This design was run with a modified .lib file in place of the original IHP SG13G2 PDK's. Gate delays, capacitances and power were changed (see the excerpt below), so these are not the results of the original IHP SG13G2. The PDK's .lef, .gds and wire RC files are unchanged.

`src/rtl/dvi_pixel_capture.sv`:
```
// DVI DDR pixel capture: frame sync, pixel coordinates and a
// first-word-fall-through output FIFO with frame size measurement.
module dvi_pixel_capture #(
  parameter int   FIFO_DEPTH = 16,
  parameter logic SYNC_POL   = 1'b0
) (
  input  logic        fbclk,
  input  logic        fbclk_rst_b,
  input  logic        in_de,
  input  logic        in_hs,
  input  logic        in_vs,
  input  logic [11:0] in_d_rise,
  input  logic [11:0] in_d_fall,
  output logic        pix_valid,
  input  logic        pix_ready,
  output logic [23:0] pix_data,
  output logic [11:0] pix_x,
  output logic [11:0] pix_y,
  output logic        pix_sof,
  output logic        pix_eol,
  output logic [11:0] frame_width,
  output logic [11:0] frame_height,
  output logic        frame_done,
  output logic        overflow,
  input  logic        ovf_clr
);

  localparam int AW = $clog2(FIFO_DEPTH);
  localparam logic [AW:0] FULL_CNT = FIFO_DEPTH[AW:0];

  typedef enum logic [1:0] {SEEK, IDLE, ACTIVE} state_t;

  typedef struct packed {
    logic [23:0] pix;
    logic [11:0] x;
    logic [11:0] y;
    logic        sof;
    logic        eol;
  } ent_t;

  function automatic logic [11:0] sat_inc(input logic [11:0] v);
    return (v == 12'hFFF) ? v : v + 12'd1;
  endfunction

  logic        de_q, hs_q, vs_q, de_p, vsa_p;
  logic [11:0] rise_q, fall_q;
  logic        vs_a, vs_lead, de_rise, de_fall;
  logic        unused_hs;

  assign vs_a      = (vs_q == SYNC_POL);
  assign vs_lead   = vs_a && !vsa_p;
  assign de_rise   = de_q && !de_p;
  assign de_fall   = !de_q && de_p;
  assign unused_hs = hs_q;

  always_ff @(posedge fbclk or negedge fbclk_rst_b) begin
    if (!fbclk_rst_b) begin
      de_q   <= 1'b0;
      hs_q   <= ~SYNC_POL;
      vs_q   <= ~SYNC_POL;
      rise_q <= '0;
      fall_q <= '0;
      de_p   <= 1'b0;
      vsa_p  <= 1'b0;
    end else begin
      de_q   <= in_de;
      hs_q   <= in_hs;
      vs_q   <= in_vs;
      rise_q <= in_d_rise;
      fall_q <= in_d_fall;
      de_p   <= de_q;
      vsa_p  <= vs_a;
    end
  end

  state_t      state, state_n;
  logic [11:0] x_cnt, y_cnt, width_q, cur_x;
  logic        accept, synced;

  assign synced = (state != SEEK);
  assign cur_x  = de_rise ? 12'd0 : x_cnt;
  assign accept = de_q && !vs_lead &&
                  ((state == ACTIVE) ||
                   (state == IDLE && de_rise));

  always_comb begin
    state_n = state;
    unique case (state)
      SEEK:    if (vs_lead) state_n = IDLE;
      IDLE: begin
        if (vs_lead)      state_n = IDLE;
        else if (de_rise) state_n = ACTIVE;
      end
      ACTIVE:  if (vs_lead || de_fall) state_n = IDLE;
      default: state_n = SEEK;
    endcase
  end

  logic        pk_v, pk_sof;
  logic [23:0] pk_pix;
  logic [11:0] pk_x, pk_y;

  always_ff @(posedge fbclk or negedge fbclk_rst_b) begin
    if (!fbclk_rst_b) begin
      state        <= SEEK;
      x_cnt        <= '0;
      y_cnt        <= '0;
      width_q      <= '0;
      frame_width  <= '0;
      frame_height <= '0;
      frame_done   <= 1'b0;
      pk_v         <= 1'b0;
      pk_pix       <= '0;
      pk_x         <= '0;
      pk_y         <= '0;
      pk_sof       <= 1'b0;
    end else begin
      state      <= state_n;
      frame_done <= 1'b0;
      if (accept) x_cnt <= sat_inc(cur_x);
      if (vs_lead) begin
        y_cnt <= '0;
        if (synced && y_cnt != 12'd0) begin
          frame_width  <= width_q;
          frame_height <= y_cnt;
          frame_done   <= 1'b1;
        end
      end else if (state == ACTIVE && de_fall) begin
        y_cnt   <= sat_inc(y_cnt);
        width_q <= x_cnt;
      end
      pk_v   <= accept;
      pk_pix <= {fall_q, rise_q};
      pk_x   <= cur_x;
      pk_y   <= y_cnt;
      pk_sof <= (cur_x == 12'd0) && (y_cnt == 12'd0);
    end
  end

  // eol looks one registered sample ahead of the packed pixel
  ent_t        mem [FIFO_DEPTH];
  ent_t        wr_e, rd_e;
  logic [AW:0] wr_ptr, rd_ptr;
  logic        pop, full, drop, wr_en;

  assign wr_e  = '{pix: pk_pix, x: pk_x, y: pk_y,
                   sof: pk_sof, eol: !de_q || vs_lead};
  assign full  = (wr_ptr - rd_ptr) == FULL_CNT;
  assign pop   = pix_valid && pix_ready;
  assign drop  = pk_v && full && !pop;
  assign wr_en = pk_v && !drop;

  always_ff @(posedge fbclk) begin
    if (wr_en) mem[wr_ptr[AW-1:0]] <= wr_e;
  end

  always_ff @(posedge fbclk or negedge fbclk_rst_b) begin
    if (!fbclk_rst_b) begin
      wr_ptr   <= '0;
      rd_ptr   <= '0;
      overflow <= 1'b0;
    end else begin
      if (wr_en) wr_ptr <= wr_ptr + 1'b1;
      if (pop)   rd_ptr <= rd_ptr + 1'b1;
      if (drop)         overflow <= 1'b1;
      else if (ovf_clr) overflow <= 1'b0;
    end
  end

  assign rd_e      = mem[rd_ptr[AW-1:0]];
  assign pix_valid = (wr_ptr != rd_ptr);
  assign pix_data  = pix_valid ? rd_e.pix : '0;
  assign pix_x     = pix_valid ? rd_e.x   : '0;
  assign pix_y     = pix_valid ? rd_e.y   : '0;
  assign pix_sof   = pix_valid && rd_e.sof;
  assign pix_eol   = pix_valid && rd_e.eol;

endmodule

```
`config.mk`:
```
export PLATFORM = ihp-sg13g2
export DESIGN_NAME = dvi_pixel_capture
export DESIGN_NICKNAME = d
export VERILOG_FILES = /design/src/rtl/dvi_pixel_capture.sv
export SDC_FILE = /design/constraint.sdc
export NUM_CORES = 1
export LEC_CHECK = 0
export ABC_CLOCK_PERIOD_IN_PS = 3400
export BUFFER_PORTS_ARGS = -buffer_cell sg13g2_buf_4
export CORE_ASPECT_RATIO = 1.75
export CORE_MARGIN = 20
export CORE_UTILIZATION = 60
export CTS_CLUSTER_SIZE = 7
export DETAILED_ROUTE_END_ITERATION = 6
export HOLD_SLACK_MARGIN = 0.06
export LIB_FILES = /design/modified/sg13g2_stdcell_typ_1p20V_25C.lib
export PLACE_DENSITY = 0.82
export SYNTH_ARGS = -nofsm -noshare
export SYNTH_HDL_FRONTEND = slang
export SYNTH_SLANG_ARGS = --single-unit
export TNS_END_PERCENT = 10
```
`constraint.sdc`:
```
create_clock -name fbclk -period 3.4 [get_ports fbclk]
set_input_delay 0.68 -clock fbclk [delete_from_list [all_inputs] [get_ports fbclk]]
set_output_delay 0.68 -clock fbclk [all_outputs]
set_load 0.05 [all_outputs]
```
`ihp-sg13g2_excerpts/config.mk`:
```
# From ihp-sg13g2/config.mk (excerpt)
# A value set with ?= is a default, which the design's own settings replace.
export DONT_USE_CELLS += \
sg13g2_lgcp_1 \
sg13g2_sighold \
sg13g2_slgcp_1 \
sg13g2_dfrbp_2
export CORE_MARGIN ?= 17.5
export PLACE_DENSITY ?= 0.65
export MIN_ROUTING_LAYER    ?= Metal2
export MAX_ROUTING_LAYER    ?= Metal5
```
`ihp-sg13g2_excerpts/tech.lef`:
```
# From ihp-sg13g2/lef/sg13g2_tech.lef (excerpt)
LAYER Metal2
  TYPE ROUTING ;
  DIRECTION VERTICAL ;
  PITCH 0.48 ;
  WIDTH 0.20 ;
END Metal2
LAYER Metal3
  TYPE ROUTING ;
  DIRECTION HORIZONTAL ;
  PITCH 0.42 ;
  WIDTH 0.20 ;
END Metal3
LAYER Metal4
  TYPE ROUTING ;
  DIRECTION VERTICAL ;
  PITCH 0.48 ;
  WIDTH 0.20 ;
END Metal4
LAYER Metal5
  TYPE ROUTING ;
  DIRECTION HORIZONTAL ;
  PITCH 0.42 ;
  WIDTH 0.20 ;
END Metal5
# From ihp-sg13g2/lef/sg13g2_stdcell.lef (excerpt)
SITE CoreSite
  CLASS CORE ;
  SIZE 0.48 BY 3.78 ;
END CoreSite
```
`ihp-sg13g2_excerpts/setRC.tcl`:
```
# From ihp-sg13g2/setRC.tcl (excerpt)
# kohm/um and pF/um, for estimates until the routed wires are extracted.
set_layer_rc -layer Metal2 -resistance 2.53519E-03 -capacitance 1.69121E-04
set_layer_rc -layer Metal3 -resistance 1.54329E-03 -capacitance 1.82832E-04
set_layer_rc -layer Metal4 -resistance 6.31424E-04 -capacitance 1.66454E-04
set_layer_rc -layer Metal5 -resistance 6.84051E-04 -capacitance 8.57431E-05
set_wire_rc -signal -resistance 2.07259E-03 -capacitance 1.73072E-04
set_wire_rc -clock -resistance 2.48603E-03 -capacitance 1.44812E-04
```
`ihp-sg13g2_excerpts/modified/cells.lib`:
```
/* Modified .lib (not the original IHP SG13G2 values) */
/* An excerpt, not the whole library; the values are the modified ones that the flow read. It holds,
   for a selection of cell families, the type with the most instances after synthesis of run 1. It
   also covers part of the worst setup path after synthesis of run 1. Some of that path's arcs have
   their delay table, with only the index points near the path's slews and loads. Further tables are
   examples, with their first few index points only. Everything else is left out. */
/* /design/modified/sg13g2_stdcell_typ_1p20V_25C.lib (modified) */
library (sg13g2_stdcell_typ_1p20V_25C) {
  delay_model : table_lookup;
  capacitive_load_unit (1,pf);
  leakage_power_unit : "1pW";
  time_unit : "1ns";
  voltage_unit : "1V";
  nom_voltage : 1.2;
  power_lut_template (POWER_7x7ds1) {
    variable_1 : input_transition_time;
    variable_2 : total_output_net_capacitance;
  }
  lu_table_template (TIMING_DELAY_7x7ds1) {
    variable_1 : input_net_transition;
    variable_2 : total_output_net_capacitance;
  }
  power_lut_template (passive_POWER_7x1ds1) {
    variable_1 : input_transition_time;
  }
  cell (sg13g2_a21oi_1) {
    area : 9.072;
    cell_leakage_power : 123.635;
    pin (Y) {
      direction : "output";
      function : "!((A1*A2)+B1)";
      max_capacitance : 0.3;
      timing () {
        related_pin : "A1";
        timing_sense : negative_unate;
        timing_type : combinational;
        cell_rise (TIMING_DELAY_7x7ds1) {
          index_1 ("0.0186, 0.0966, 0.174");
          index_2 ("0.001, 0.0234");
          values ( \
            "0.0455029, 0.173342", \
            "0.0704684, 0.204827", \
            "0.0841345, 0.231298" \
          );
        }
      }
    }
    pin (A1) {
      direction : "input";
      capacitance : 0.00343587;
      rise_capacitance : 0.00340395;
      fall_capacitance : 0.00346779;
    }
    pin (A2) {
      direction : "input";
      capacitance : 0.00347642;
      rise_capacitance : 0.00352923;
      fall_capacitance : 0.0034236;
    }
    pin (B1) {
      direction : "input";
      capacitance : 0.00328125;
      rise_capacitance : 0.00336163;
      fall_capacitance : 0.00320088;
    }
  }
  cell (sg13g2_and2_1) {
    area : 9.072;
    cell_leakage_power : 93.5748;
    pin (X) {
      direction : "output";
      function : "(A*B)";
      max_capacitance : 0.3;
      timing () {
        related_pin : "B";
        timing_sense : positive_unate;
        timing_type : combinational;
        cell_fall (TIMING_DELAY_7x7ds1) {
          index_1 ("0.0186, 0.0966");
          index_2 ("0.0234, 0.039, 0.0648");
          values ( \
            "0.117965, 0.153018, 0.210706", \
            "0.155017, 0.190214, 0.247848" \
          );
        }
      }
    }
    pin (A) {
      direction : "input";
      capacitance : 0.00279682;
      rise_capacitance : 0.00279881;
      fall_capacitance : 0.00279481;
    }
    pin (B) {
      direction : "input";
      capacitance : 0.00278973;
      rise_capacitance : 0.00284845;
      fall_capacitance : 0.00273101;
    }
  }
  cell (sg13g2_buf_1) {
    area : 7.2576;
    cell_leakage_power : 82.7377;
    pin (X) {
      direction : "output";
      function : "A";
      max_capacitance : 0.3;
      timing () {
        related_pin : "A";
        timing_sense : positive_unate;
        timing_type : combinational;
        cell_rise (TIMING_DELAY_7x7ds1) {
          index_1 ("0.0186, 0.0966");
          index_2 ("0.108, 0.18");
          values ( \
            "0.498376, 0.78273", \
            "0.546734, 0.83095" \
          );
        }
      }
    }
    pin (A) {
      direction : "input";
      capacitance : 0.00287451;
      rise_capacitance : 0.00291177;
      fall_capacitance : 0.00283724;
    }
  }
  cell (sg13g2_dfrbpq_1) {
    area : 48.9888;
    cell_leakage_power : 321.625;
    pin (Q) {
      direction : "output";
      function : "IQ";
      max_capacitance : 0.3;
      timing () {
        related_pin : "CLK";
        timing_sense : non_unate;
        timing_type : rising_edge;
        cell_rise (TIMING_DELAY_7x7ds1) {
          index_1 ("0.0186, 0.0966");
          index_2 ("0.001, 0.0234");
          values ( \
            "0.206332, 0.292454", \
            "0.255926, 0.342807" \
          );
        }
      }
    }
    pin (CLK) {
      direction : "input";
      capacitance : 0.00384986;
      rise_capacitance : 0.0041274;
      fall_capacitance : 0.00352605;
      internal_power () {
        rise_power (passive_POWER_7x1ds1) {
          index_1 ("0.0186, 0.0966, 0.174");
          values ( \
            "0.00729089, 0.00703593, 0.00705335" \
          );
        }
      }
    }
    pin (D) {
      direction : "input";
      capacitance : 0.00197327;
      rise_capacitance : 0.00195925;
      fall_capacitance : 0.00198731;
    }
    pin (RESET_B) {
      direction : "input";
      capacitance : 0.00707046;
      rise_capacitance : 0.00708426;
      fall_capacitance : 0.00705895;
    }
    ff (IQ,IQN) {
      clear : "RESET_B'";
      clocked_on : "CLK";
      next_state : "D";
    }
  }
  cell (sg13g2_inv_1) {
    area : 5.4432;
    cell_leakage_power : 68.0435;
    pin (Y) {
      direction : "output";
      function : "!(A)";
      max_capacitance : 0.3;
      timing () {
        related_pin : "A";
        timing_sense : negative_unate;
        timing_type : combinational;
        cell_rise (TIMING_DELAY_7x7ds1) {
          index_1 ("0.0186, 0.0966, 0.174");
          index_2 ("0.001, 0.0234, 0.039");
          values ( \
            "0.0267341, 0.110366, 0.166578", \
            "0.0517834, 0.165593, 0.224045", \
            "0.0642971, 0.209339, 0.274608" \
          );
        }
      }
    }
    pin (A) {
      direction : "input";
      capacitance : 0.00289612;
      rise_capacitance : 0.00294839;
      fall_capacitance : 0.00284387;
    }
  }
  cell (sg13g2_mux2_1) {
    area : 18.144;
    cell_leakage_power : 174.901;
    pin (X) {
      direction : "output";
      function : "(!S*A0)+(S*A1)";
      max_capacitance : 0.3;
      internal_power () {
        related_pin : "S";
        rise_power (POWER_7x7ds1) {
          index_1 ("0.0186, 0.0966");
          index_2 ("0.001, 0.0234, 0.039");
          values ( \
            "0.00753372, 0.00784962, 0.00787244", \
            "0.00745791, 0.00775779, 0.00780626" \
          );
        }
      }
    }
    pin (A0) {
      direction : "input";
      capacitance : 0.00316983;
      rise_capacitance : 0.00321823;
      fall_capacitance : 0.00312141;
    }
    pin (A1) {
      direction : "input";
      capacitance : 0.00328846;
      rise_capacitance : 0.00333667;
      fall_capacitance : 0.00324024;
    }
    pin (S) {
      direction : "input";
      capacitance : 0.00575735;
      rise_capacitance : 0.00581011;
      fall_capacitance : 0.00570459;
    }
  }
  cell (sg13g2_mux4_1) {
    area : 38.1024;
    pin (X) {
      direction : "output";
      function : "(A0*(!S0*!S1))+(A1*(S0*!S1))+(A2*(!S0*S1))+(A3*(S0*S1))";
      max_capacitance : 0.3;
      timing () {
        related_pin : "A3";
        timing_sense : positive_unate;
        timing_type : combinational;
        cell_fall (TIMING_DELAY_7x7ds1) {
          index_1 ("0.0186, 0.0966, 0.174");
          index_2 ("0.001, 0.0234");
          values ( \
            "0.254036, 0.373835", \
            "0.299297, 0.418887", \
            "0.336176, 0.456574" \
          );
        }
      }
    }
    pin (A0) {
      direction : "input";
      capacitance : 0.00317194;
      rise_capacitance : 0.0032215;
      fall_capacitance : 0.00312237;
    }
    pin (A1) {
      direction : "input";
      capacitance : 0.0031461;
      rise_capacitance : 0.00319263;
      fall_capacitance : 0.00309959;
    }
    pin (A2) {
      direction : "input";
      capacitance : 0.0031704;
      rise_capacitance : 0.00321799;
      fall_capacitance : 0.0031228;
    }
    pin (A3) {
      direction : "input";
      capacitance : 0.0032408;
      rise_capacitance : 0.00328706;
      fall_capacitance : 0.00319453;
    }
    pin (S0) {
      direction : "input";
      capacitance : 0.00940361;
      rise_capacitance : 0.011207;
      fall_capacitance : 0.00760027;
    }
    pin (S1) {
      direction : "input";
      capacitance : 0.00572058;
      rise_capacitance : 0.00578356;
      fall_capacitance : 0.00565759;
    }
  }
  cell (sg13g2_nand2_1) {
    area : 7.2576;
    cell_leakage_power : 51.9972;
    pin (Y) {
      direction : "output";
      function : "!(A*B)";
      max_capacitance : 0.3;
      timing () {
        related_pin : "A";
        timing_sense : negative_unate;
        timing_type : combinational;
        cell_rise (TIMING_DELAY_7x7ds1) {
          index_1 ("0.0186, 0.0966, 0.174");
          index_2 ("0.001, 0.0234");
          values ( \
            "0.0279431, 0.106838", \
            "0.0537579, 0.159301", \
            "0.0666405, 0.200869" \
          );
        }
      }
    }
    pin (A) {
      direction : "input";
      capacitance : 0.0032611;
      rise_capacitance : 0.00330823;
      fall_capacitance : 0.00321397;
    }
    pin (B) {
      direction : "input";
      capacitance : 0.00336528;
      rise_capacitance : 0.00349851;
      fall_capacitance : 0.00323203;
    }
  }
  cell (sg13g2_nor2_1) {
    area : 7.2576;
    cell_leakage_power : 53.9003;
    pin (Y) {
      direction : "output";
      function : "!(A+B)";
      max_capacitance : 0.3;
      timing () {
        related_pin : "A";
        timing_sense : negative_unate;
        timing_type : combinational;
        cell_rise (TIMING_DELAY_7x7ds1) {
          index_1 ("0.0186, 0.0966, 0.174");
          index_2 ("0.001, 0.0234");
          values ( \
            "0.0440453, 0.181563", \
            "0.0688911, 0.214242", \
            "0.0823914, 0.242756" \
          );
        }
      }
    }
    pin (A) {
      direction : "input";
      capacitance : 0.00410492;
      rise_capacitance : 0.00406644;
      fall_capacitance : 0.00414339;
    }
    pin (B) {
      direction : "input";
      capacitance : 0.00394073;
      rise_capacitance : 0.00404024;
      fall_capacitance : 0.00384121;
    }
  }
  cell (sg13g2_o21ai_1) {
    area : 9.072;
    cell_leakage_power : 106.378;
    pin (Y) {
      direction : "output";
      function : "!((A1+A2)*B1)";
      max_capacitance : 0.3;
      timing () {
        related_pin : "A1";
        timing_sense : negative_unate;
        timing_type : combinational;
        cell_rise (TIMING_DELAY_7x7ds1) {
          index_1 ("0.0186, 0.0966");
          index_2 ("0.001, 0.0234, 0.039");
          values ( \
            "0.0661731, 0.221391, 0.327674", \
            "0.0943948, 0.253472, 0.360035" \
          );
        }
      }
      internal_power () {
        related_pin : "B1";
        rise_power (POWER_7x7ds1) {
          index_1 ("0.0186, 0.0966");
          index_2 ("0.001, 0.0234, 0.039");
          values ( \
            "0.00119104, 0.00155222, 0.00154686", \
            "0.00108318, 0.00138622, 0.00141363" \
          );
        }
      }
    }
    pin (A1) {
      direction : "input";
      capacitance : 0.00411329;
      rise_capacitance : 0.0042263;
      fall_capacitance : 0.00400028;
    }
    pin (A2) {
      direction : "input";
      capacitance : 0.00407553;
      rise_capacitance : 0.0043036;
      fall_capacitance : 0.00384747;
    }
    pin (B1) {
      direction : "input";
      capacitance : 0.00391575;
      rise_capacitance : 0.00402554;
      fall_capacitance : 0.00380596;
    }
  }
  cell (sg13g2_or2_1) {
    area : 9.072;
    cell_leakage_power : 108.001;
    pin (X) {
      direction : "output";
      function : "(A+B)";
      max_capacitance : 0.3;
      timing () {
        related_pin : "A";
        timing_sense : positive_unate;
        timing_type : combinational;
        cell_rise (TIMING_DELAY_7x7ds1) {
          index_1 ("0.0186, 0.0966, 0.174");
          index_2 ("0.001, 0.0234");
          values ( \
            "0.077786, 0.168831", \
            "0.129072, 0.220839", \
            "0.162146, 0.255112" \
          );
        }
      }
    }
    pin (A) {
      direction : "input";
      capacitance : 0.00244406;
      rise_capacitance : 0.00243471;
      fall_capacitance : 0.00245341;
    }
    pin (B) {
      direction : "input";
      capacitance : 0.00227415;
      rise_capacitance : 0.00232547;
      fall_capacitance : 0.00222282;
    }
  }
  cell (sg13g2_tiehi) {
    area : 7.2576;
    cell_leakage_power : 72.002;
    pin (L_HI) {
      direction : "output";
      function : "1";
    }
  }
  cell (sg13g2_xor2_1) {
    area : 14.5152;
    cell_leakage_power : 116.435;
    pin (X) {
      direction : "output";
      function : "(A^B)";
      max_capacitance : 0.3;
      timing () {
        related_pin : "A";
        timing_sense : non_unate;
        timing_type : combinational;
        cell_rise (TIMING_DELAY_7x7ds1) {
          index_1 ("0.0186, 0.0966");
          index_2 ("0.001, 0.0234, 0.039");
          values ( \
            "0.0845657, 0.27456, 0.404688", \
            "0.125769, 0.322224, 0.452775" \
          );
        }
      }
    }
    pin (A) {
      direction : "input";
      capacitance : 0.00660706;
      rise_capacitance : 0.0066857;
      fall_capacitance : 0.00652841;
    }
    pin (B) {
      direction : "input";
      capacitance : 0.00590595;
      rise_capacitance : 0.00599929;
      fall_capacitance : 0.00581262;
    }
  }
}
```
(results with the modified .lib)
=== Cells and area after synthesis of run 1, for the excerpt's cell types ===
{| class="wikitable"
|+ Cells by type
! cell !! count !! total area (um2)
|-
| dfrbpq_1 || 952 || 46637.3
|-
| mux2_1 || 481 || 8727.3
|-
| nand2_1 || 421 || 3055.4
|-
| o21ai_1 || 375 || 3402.0
|-
| mux4_1 || 250 || 9525.6
|-
| buf_1 || 209 || 1516.8
|-
| and2_1 || 66 || 598.8
|-
| nor2_1 || 32 || 232.2
|-
| inv_1 || 25 || 136.1
|-
| a21oi_1 || 18 || 163.3
|-
| xor2_1 || 11 || 159.7
|-
| or2_1 || 5 || 45.4
|-
| tiehi || 1 || 7.3
|-
| types not in the excerpt (19) || 244 || 3474.2
|-
| all cells || 3090 || 77681.3
|}

=== Cell delays on the worst setup path before layout of run 1 ===
Ideal clock, no wire load.

* Kind: register to output
* Launch clock arrival: 0.0000 ns

{| class="wikitable"
|+ Arcs
! cell !! timing arc !! transitions !! slew at the input (ns) !! fanout !! output load (pF) !! cell delay (ns)
|-
| dfrbpq_1 || CLK -> Q || rise -> rise || 0.0000 || 1 || 0.0034 || 0.2036
|-
| buf_2 || A -> X || rise -> rise || 0.0347 || 3 || 0.0136 || 0.1181
|-
| buf_2 || A -> X || rise -> rise || 0.0569 || 8 || 0.0242 || 0.1566
|-
| buf_1 || A -> X || rise -> rise || 0.0868 || 10 || 0.1121 || 0.5568
|-
| mux4_1 || S0 -> X || rise -> fall || 0.6554 || 1 || 0.0032 || 0.5360
|-
| mux4_1 || A3 -> X || fall -> fall || 0.0799 || 1 || 0.0027 || 0.2989
|-
| and2_1 || B -> X || fall -> fall || 0.0779 || 1 || 0.0500 || 0.2059
|}

* Arrival time: 2.0759 ns
* Required time: 2.7200 ns
* Setup slack: 0.6441 ns

(results with the modified .lib)
==> results of run 1 <==
==> state kept, by name, indices dropped and copies added, names as in the netlist, 2 cells and up <==
| register | flops |
|---|---|
| frame_width | 12 |
| pk_x | 12 |
| mem | 800 |
| fall_q | 12 |
| state | 2 |
| pk_y | 12 |
| y_cnt | 12 |
| width_q | 12 |
| wr_ptr | 5 |
| pk_pix | 24 |
| x_cnt | 12 |
| rise_q | 12 |
| frame_height | 12 |
| rd_ptr | 5 |
==> layout make-up <==
class,instances,share of cell area
tie,800,0.0615
clock buffer,193,0.0927
sequential,952,0.494
timing repair buffer,529,0.0649
inverter,25,0.00144
multi-input combinational,1756,0.286
==> how the worst max path moves through the flow <==
stage          depth (start not counted)  startpoint            to  slack [ns]
2_1_floorplan                          6   rd_ptr[0]   pix_data[0]        0.64
3_3_place_gp                           6   rd_ptr[0]   pix_data[0]        0.30
3_5_place_dp                           9   rd_ptr[1]   pix_data[4]        0.12
4_1_cts                                6   rd_ptr[0]   pix_data[9]       -0.09
5_1_grt                                7   rd_ptr[0]  pix_data[22]       -0.13
6_report                               6   rd_ptr[0]      pix_x[0]        0.06
==> layout by cell type (no fill, tap or decap), types with 17 or more instances in the layout <==
cell	count
dfrbpq_1	949
tiehi	800
mux2_1	481
nand2_1	419
o21ai_1	375
buf_1	253
mux4_1	250
buf_16	204
buf_4	118
buf_2	87
and2_1	65
buf_8	43
nor2_1	32
inv_1	25
nand3_1	19
a21oi_1	18
dlygate4sd3_1	17
==> what timing repair did <==
action	4_1_cts	5_1_grt
setup buffers	0	4
hold endpoints to repair	14	3
gates resized for setup	73	45
pin swaps	0	6
hold buffers	14	3
setup endpoints to repair	51	51
==> per-stage QoR <==
stage | std cells | utilization | hold slack, ns | total power (µW)
after floorplan | 3889 | - | 0.247 | 18100
after global placement | 4040 | 0.659 | 0.248 | 19600
after detailed placement | 4041 | 0.659 | 0.248 | 19700
after CTS | 4248 | 0.732 | 0.0608 | 29800
after global routing | 4255 | 0.736 | 0.0607 | 30900
final | 4255 | 0.736 | 0.153 | 30000
==> power breakdown <==
group	total (µW)	internal, µW	switching [µW]
Sequential	12500	11700	819
Combinational	7550	4040	3510
Clock	9930	5440	4490
==> kinds of logic after synthesis <==
family | synth area share
DFF | 0.600
muxes | 0.235
and+or+nand+nor | 0.0608
AOI/OAI and AO/OA | 0.0476
buffers and inverters | 0.0522
xor gates and xnor gates | 0.00392
other | 0.0000934
==> layer usage <==
layer | track usage | vias up
Metal1 | - | 13526
Metal2 | 0.326 | 12980
Metal3 | 0.150 | 963
Metal4 | 0.00674 | 4
Metal5 | 0 | -
==> impl_metrics.yaml, run 1 <==
synth:
  yosys.cell_types.count: 32
  synth_area_um2: 77700
  yosys_warnings: 1
  synth.most_common_cell: "dfrbpq_1"
  synthTopCellsByArea: "dfrbpq_1 (60%), mux4_1 (12%), mux2_1 (11%)"
  syn_avg_cell_area_um2: 25.1
  synth_common_cells: "dfrbpq_1 (952), mux2_1 (481), nand2_1 (421)"
  yosysSeqAreaShare: 0.600
  synth_top_area_frac: 0.600
  synth.ff_latch_count: 952
  synthFlopType: "dfrbpq_1"
  yosysTopAreaCell: "dfrbpq_1"
  netlist_instances: 3090
timing:
  worstMarginPinSlew_ns: 0.653
  rsz0062_at_grt: "yes"
  relSlewSlack: 0.740
  skew_ns: 0.0256
  hold_viol: 0
  drv_fanout: 1
  setup_violations: 0
  finalCritPeriodShare: 0.981
  fin_crit_ns: 3.34
  slew_viol_final: 0
  tns_ns: 0
  max_freq_mhz: 300
  setup_ws_ns: 0.0634
die:
  tap_cells: 0
  num_rows: 125
  fp.dieW_um: 312
  die_height_um: 516
  coreArea_um2: 128000
  ios: 108
  die_area_um2: 161000
  start_util: 0.605
setup_path:
  r2r-start: "rd_ptr[0]"
  worst-path-max-fanout: 8
  cp_cell_sequence: "buf_8 -> buf_2 -> mux4_1 -> mux4_1 -> and2_1 -> buf_4"
  critPathTopFamily: "multiplexers"
  worst_ep_required_time_ns: 2.72
  critPathArrivalTime_ns: 2.66
  slowest_delay_ns: 0.45
  reg2reg_to: "mem[7][38]"
  r2r_cells: 10
  r2r_slack_ns: 0.14
  crit_slowest_cell: "mux4_1"
  path_common_cell: "mux4_1"
  path_class: "reg2out"
  critPathLaunchType: "flop"
  end_kind: "primary output"
  cp_num_buf_inv: 3
min_path:
  hold_class: "in2reg"
  hold_path_end: "fall_q[8]"
  hold_start: "in_d_fall[8]"
  whs_path_depth: 1
routing:
  num_vias: 27473
  wl_metal4_mm: 8.13
  routedWlPerCell_um: 34.4
  wirelength_mm: 146
  top_layer: "Metal5"
  via_per_inst: 6.46
  route.metal3.wl_mm: 53.2
  dr.pass1.iters: 4
  metal2_length_mm: 84.9
  drcViolationCount: 0
  drt_first_iter_violations: 1601
  ant_nets: 0
clocking:
  clk_latency_ns: 0.66
  cts-root-buf: "buf_16"
  htree_levels: 5
  clkTransAtPathRegs_ns: 0.04
  cts_tree: "built"
  cts.sinks: 952
  cts_buffer_depth: 4
  cts_made_buffers: 185
cells_and_area:
  fillers: 4692
  seq_area_um2: 46600
  multiInputGateArea_um2: 27000
  stdcell_area_um2: 94500
  area_growth_pct: 21.6
  final_nets: 4280
  layout-drive-gt1-share: 0.109
  diodes: 0
global_routing:
  grt_start_max_net_pins: 17
  overflow: 0
  grt_pass1_wl_mm: 218
  grt_pass1_vias: 27881
  track_usage: 0.116
  antenna_found_initial: 1
pwr:
  p_leak_uw: 3.00
  cellPowerDensity_nw_per_um2: 318
  peakVddDrop_v: 0.0102
placement:
  numPortBuffers: 106
  globalplace.congestion: 0.485
  place_ws_ns: 0.123
  dp_hpwl_mm: 104
  placed_area_um2: 84600
run_status:
  violations: "fanout limit"
  status: "finished with violations"
job:
  drv_cap: 0
No activity file was read; power rests on OpenSTA's default activity.
==> run 2, diff against run 1 <==
--- a/config.mk
+++ b/config.mk
@@ -5,16 +5,17 @@
 export SDC_FILE = /design/constraint.sdc
 export NUM_CORES = 1
 export LEC_CHECK = 0
+export ABC_AREA = 1
 export ABC_CLOCK_PERIOD_IN_PS = 3400
-export BUFFER_PORTS_ARGS = -buffer_cell sg13g2_buf_4
 export CORE_ASPECT_RATIO = 1.75
 export CORE_MARGIN = 20
 export CORE_UTILIZATION = 60
 export CTS_CLUSTER_SIZE = 7
 export DETAILED_ROUTE_END_ITERATION = 6
+export DONT_BUFFER_PORTS = 1
 export HOLD_SLACK_MARGIN = 0.06
 export LIB_FILES = /design/modified/sg13g2_stdcell_typ_1p20V_25C.lib
-export PLACE_DENSITY = 0.82
+export PLACE_DENSITY = 0.8
 export SYNTH_ARGS = -nofsm -noshare
 export SYNTH_HDL_FRONTEND = slang
 export SYNTH_SLANG_ARGS = --single-unit
(results with the modified .lib)
==> impl_metrics.yaml, run 2 <==
run_status:
  status: "finished with violations"
  violations: "fanout limit"
die:
  start_util: 0.608
  die_area_um2: 162000
  coreArea_um2: 129000
  fp.dieW_um: 313
  tap_cells: 0
  die_height_um: 518
  num_rows: 125
  ios: 108
cells_and_area:
  fillers: 5187
  multiInputGateArea_um2: 25700
  final_nets: 6002
  mostFrequentLayoutCell: "o21ai_1"
  layout-drive-gt1-share: 0.0903
  diodes: 0
  largest_reg_flops: 800
  stdcell_area_um2: 96500
  seq_area_um2: 46600
  layout_common_cells: "o21ai_1 (1007), nand2_1 (960), dfrbpq_1 (948)"
  area_growth_pct: 23.0
timing:
  setup_violations: 0
  slew_viol_final: 0
  setup_ws_ns: 0.0807
  relSlewSlack: 0.758
  drv_fanout: 1
  skew_ns: 0.0170
  fin_crit_ns: 3.32
  max_freq_mhz: 301
  hold_viol: 0
  worstMarginPinSlew_ns: 0.606
  rsz0062_at_grt: "yes"
  finalCritPeriodShare: 0.976
synth:
  yosysSeqAreaShare: 0.594
  synth.most_common_cell: "o21ai_1"
  yosys_warnings: 1
  synthTopCellsByArea: "dfrbpq_1 (59%), o21ai_1 (12%), nand2_1 (8.9%)"
  synth.ff_latch_count: 952
  synth_area_um2: 78500
  netlist_instances: 4633
  synthFlopType: "dfrbpq_1"
  yosys.cell_types.count: 33
  synth_common_cells: "o21ai_1 (1007), nand2_1 (960), dfrbpq_1 (952)"
  synth_top_area_frac: 0.594
  yosysTopAreaCell: "dfrbpq_1"
  syn_avg_cell_area_um2: 16.9
setup_path:
  end_kind: "primary output"
  path_class: "reg2out"
  critPathLaunchType: "flop"
  worst-path-max-fanout: 8
  critPathArrivalTime_ns: 2.64
  worst_ep_required_time_ns: 2.72
pwr:
  peakVddDrop_v: 0.00904
  cellPowerDensity_nw_per_um2: 338
  power_switching_uw: 12400
  cell_internal_pwr_uw: 20200
  pwr-share-seq: 0.403
  comb_power_share: 0.292
  p_total_uw: 32600
  clockPowerShare: 0.305
  switching_share: 0.379
  p_leak_uw: 2.83
routing:
  wirelength_mm: 167
  metal2_length_mm: 87.9
  via_per_inst: 6.21
  drt_first_iter_violations: 2644
  route.metal3.wl_mm: 65.7
  drcViolationCount: 0
  routedWlPerCell_um: 27.9
  ant_nets: 0
  wl_metal4_mm: 13.1
  dr.pass1.iters: 5
  top_layer: "Metal5"
  num_vias: 37095
placement:
  place_ws_ns: 0.105
  globalplace.congestion: 0.486
  placed_area_um2: 86000
  dp_hpwl_mm: 120
  numPortBuffers: 0
global_routing:
  grt_pass1_vias: 35243
  grt_pass1_wl_mm: 252
  grt_start_max_net_pins: 153
  track_usage: 0.130
  antenna_found_initial: 0
  overflow: 0
clocking:
  clkTransAtPathRegs_ns: 0.04
  cts_buffer_depth: 4
  clk_latency_ns: 0.66
  htree_levels: 5
  cts.sinks: 952
  cts_made_buffers: 185
  cts_tree: "built"
  cts-root-buf: "buf_16"
job:
  drv_cap: 0
min_path:
  hold_class: "in2async"
run 2: cell count changes after synthesis, moves of 44 or more:
cell	before	now
nand3_1	19	284
mux4_1	250	0
o21ai_1	375	1007
a21oi_1	18	451
nor2_1	32	95
nand2_1	421	960
mux2_1	481	10
inv_1	25	307
buf_4	17	154
a22oi_1	11	73
buf_2	79	35
and2_1	66	4
run 2: metal layers:
layer / track usage / vias to the layer above
Metal2: 0.344 / 17138
Metal3: 0.183 / 1741
Metal1: - / 18193
Metal4: 0.0104 / 23
Metal5: 0 / -
run 2: what timing repair did:
| action | in CTS | in global routing |
|---|---|---|
| pin swaps | 4 | 13 |
| setup endpoints to repair | 50 | 88 |
| hold buffers | 27 | 0 |
| endpoints found under the hold margin | 27 | 0 |
| resized for setup | 166 | 115 |
| setup buffers | 0 | 8 |
run 2: critical path: stages (launching register included):
cell and delay, ns:
dfrbpq_2 0.40, inv_4 0.10, nor2_2 0.11, buf_4 0.23, buf_8 0.17, buf_1 0.24
a22oi_1 0.11, nand3_1 0.09, nand3_1 0.15, a21oi_2 0.19, buf_8 0.20
run 2: kinds of logic (layout without fill, tap and decap cells):
logic type / Yosys count / in the layout / share of synthesized area
compound gates: 1551 / 1551 / 0.182
xor+xnor: 10 / 10 / 0.00185
buf+inv: 721 / 1266 / 0.0820
flops: 952 / 952 / 0.594
mux: 10 / 10 / 0.00231
other cells: 1 / 800 / 0.0000925
simple gates: 1388 / 1388 / 0.137
run 2: layout make-up:
class,instances,area share
Sequential cell,952,0.483
Inverter,314,0.0182
Timing Repair Buffer,759,0.0818
Clock buffer,193,0.0907
Tie cell,800,0.0602
Multi-Input combinational cell,2959,0.266
run 2: power by group through the flow:
stage	logic (µW)	registers, µW	clock network (µW)
floorplan	5480	12900	0
global placement	8530	13200	0
detailed placement	8720	13200	0
CTS	9150	13100	9960
global route	10400	13300	10400
finish	9520	13100	9950
run 2: final timing paths:
check / from / end / slack [ns] / depth (start not counted)
setup / recovery: rd_ptr[0] / pix_y[4] / 0.08 / 10
hold / removal: fbclk_rst_b / frame_height[7] / 0.17 / 0
setup reg to reg: rd_ptr[0] / mem[11][2] / 0.18 / 15
hold reg to reg: rise_q[3] / pk_pix[3] / 0.26 / 0
max in group asynchronous: fbclk_rst_b / pk_pix[17] / 3.06 / 0
min in group fbclk: rise_q[3] / pk_pix[3] / 0.26 / 0
run 2: metrics by stage:
step / std cells / util / hold WS, ns / TNS, ns
3_3_place_gp: 5749 / 0.667 / 0.249 / 0
4_1_cts: 5969 / 0.743 / 0.143 / -0.812
5_1_grt: 5977 / 0.748 / 0.111 / -2.25
6_report: 5977 / 0.748 / 0.170 / 0
2_1_floorplan: 5432 / - / 0.247 / 0
3_5_place_dp: 5749 / 0.667 / 0.248 / 0
==> run 3, diff against run 2 <==
--- a/config.mk
+++ b/config.mk
@@ -7,7 +7,7 @@
 export LEC_CHECK = 0
 export ABC_AREA = 1
 export ABC_CLOCK_PERIOD_IN_PS = 3400
-export CORE_ASPECT_RATIO = 1.75
+export CORE_ASPECT_RATIO = 2
 export CORE_MARGIN = 20
 export CORE_UTILIZATION = 60
 export CTS_CLUSTER_SIZE = 7
(results with the modified .lib)
==> impl_metrics.yaml, run 3 (synthesized netlist as in run 2, its figures left out) <==
run_status:
  status: "finished with violations"
  violations: "fanout limit"
setup_path:
  worst_ep_required_time_ns: 2.72
  r2r_slack_ns: 0.19
  critPathLaunchType: "flop"
  path_common_cell: "buf_8"
  slowest_delay_ns: 0.39
  critPathTopFamily: "buffers and inverters"
  cp_num_buf_inv: 4
  worst-path-max-fanout: 8
  cp_cell_sequence: "nor2_2 -> buf_8 -> buf_2 -> buf_8 -> a22oi_1 -> nand3_1 -> nand3_1 -> a21oi_1 -> buf_8"
  path_class: "reg2out"
  crit_slowest_cell: "dfrbpq_2"
  end_kind: "primary output"
  critPathArrivalTime_ns: 2.64
die:
  fp.dieW_um: 296
  coreArea_um2: 129000
  tap_cells: 0
  die_height_um: 551
  die_area_um2: 163000
  num_rows: 134
  start_util: 0.607
  ios: 108
pwr:
  cell_internal_pwr_uw: 20400
  cellPowerDensity_nw_per_um2: 339
  switching_share: 0.379
  comb_power_share: 0.298
  clockPowerShare: 0.302
  power_switching_uw: 12500
  pwr-share-seq: 0.400
  p_leak_uw: 2.80
  peakVddDrop_v: 0.0145
cells_and_area:
  diodes: 0
  area_growth_pct: 23.6
  layout-drive-gt1-share: 0.0941
  fin_util: 0.750
  layout_common_cells: "o21ai_1 (1007), nand2_1 (960), dfrbpq_1 (949)"
  mostFrequentLayoutCell: "o21ai_1"
  largest_reg_flops: 800
  stdcell_area_um2: 97000
  final_nets: 6005
routing:
  wl_metal4_mm: 15.4
  via_per_inst: 6.32
  route.metal3.wl_mm: 63.7
  dr.pass1.iters: 5
  num_vias: 37779
  metal2_length_mm: 91.8
  drcViolationCount: 0
  ant_nets: 0
  wirelength_mm: 171
  routedWlPerCell_um: 28.6
  drt_first_iter_violations: 2873
timing:
  skew_ns: 0.0319
  tns_ns: 0
  worstMarginPinSlew_ns: 0.788
  setup_violations: 0
  fin_crit_ns: 3.32
  relSlewSlack: 0.686
  max_freq_mhz: 301
  slew_viol_final: 0
  drv_fanout: 2
  finalCritPeriodShare: 0.976
  rsz0062_at_grt: "yes"
  hold_viol: 0
clocking:
  clkTransAtPathRegs_ns: 0.04
  cts_buffer_depth: 4
  cts-root-buf: "buf_16"
  cts.sinks: 952
  clk_latency_ns: 0.68
  cts_tree: "built"
  htree_levels: 5
  cts_made_buffers: 185
placement:
  placed_area_um2: 85700
  globalplace.congestion: 0.504
  dp_hpwl_mm: 124
  numPortBuffers: 0
global_routing:
  grt_start_max_net_pins: 153
  track_usage: 0.133
  grt_pass1_vias: 35008
  grt_pass1_wl_mm: 256
  overflow: 0
  antenna_found_initial: 1
job:
  drv_cap: 0
min_path:
  hold_class: "in2async"
-- run 3: changes by cell type in the layout (fill, tap and decap cells not counted), sizes merged --
cell	previous run	this run
buf	925	926
dlygate4sd3	27	29
-- run 3: stage by stage --
| step | worst slack [ns] | hold WS [ns] | power, µW | instances |
|---|---|---|---|---|
| after floorplan | 0.991 | 0.247 | 18400 | 5432 |
| after global routing | -0.134 | 0.0756 | 34300 | 5980 |
| after detailed placement | 0.0678 | 0.248 | 21600 | 5751 |
| after global placement | 0.219 | 0.249 | 21400 | 5750 |
| after CTS | -0.0842 | 0.158 | 32000 | 5973 |
| final | 0.0810 | 0.165 | 32900 | 5980 |
-- run 3: worst paths after layout --
check,start,to,depth (start not counted)
hold reg to reg,rise_q[4],pk_pix[4],0
setup / recovery,rd_ptr[0],pix_x[11],9
min in group fbclk,rise_q[4],pk_pix[4],0
max in group asynchronous,fbclk_rst_b,frame_height[1],1
setup reg to reg,rd_ptr[1],mem[6][9],14
hold / removal,fbclk_rst_b,frame_width[1],0
-- run 3: metal layers --
layer / vias to the layer above / global-route usage / part of all wire
Metal5: - / 0 / 0.0015
Metal4: 24 / 0.0108 / 0.090
Metal3: 2027 / 0.175 / 0.37
Metal1: 18212 / - / -
Metal2: 17516 / 0.370 / 0.54
-- run 3: power by group through the flow --
stage               logic, µW  clock network (µW)  registers (µW)
finish                   9790                9920           13200
global route            10700               10400           13300
CTS                      8910                9940           13100
detailed placement       8390                   0           13200
global placement         8190                   0           13200
floorplan                5480                   0           12900
-- run 3: worst reg2reg max path, stage by stage, from the launching register on --
cell and delay (ns):
dfrbpq_1 0.26, buf_4 0.24, nor2_1 0.09, a21oi_1 0.08, nand2_1 0.10, nor2_2 0.10, nand2_2 0.15, nand2_2 0.16
a21oi_2 0.15, buf_1 0.25, nand3_1 0.19, buf_1 0.54, buf_1 0.45, nand2_1 0.17, o21ai_1 0.09
-- run 3: final cells by class --
class                           instances  area (µm²)
Clock buffer                          193        8750
Inverter                              314        1750
Fill cell                            5279       32300
Sequential cell                       952       46600
Timing Repair Buffer                  762        8410
Multi-Input combinational cell       2959       25700
Tie cell                              800        5810
-- run 3: what timing repair did --
item | in CTS | in global routing
gates resized for setup | 167 | 215
endpoints found under the hold margin | 27 | 12
pin swaps | 4 | 31
endpoints found under the setup margin | 50 | 50
setup buffers | 2 | 5
hold buffers | 27 | 2
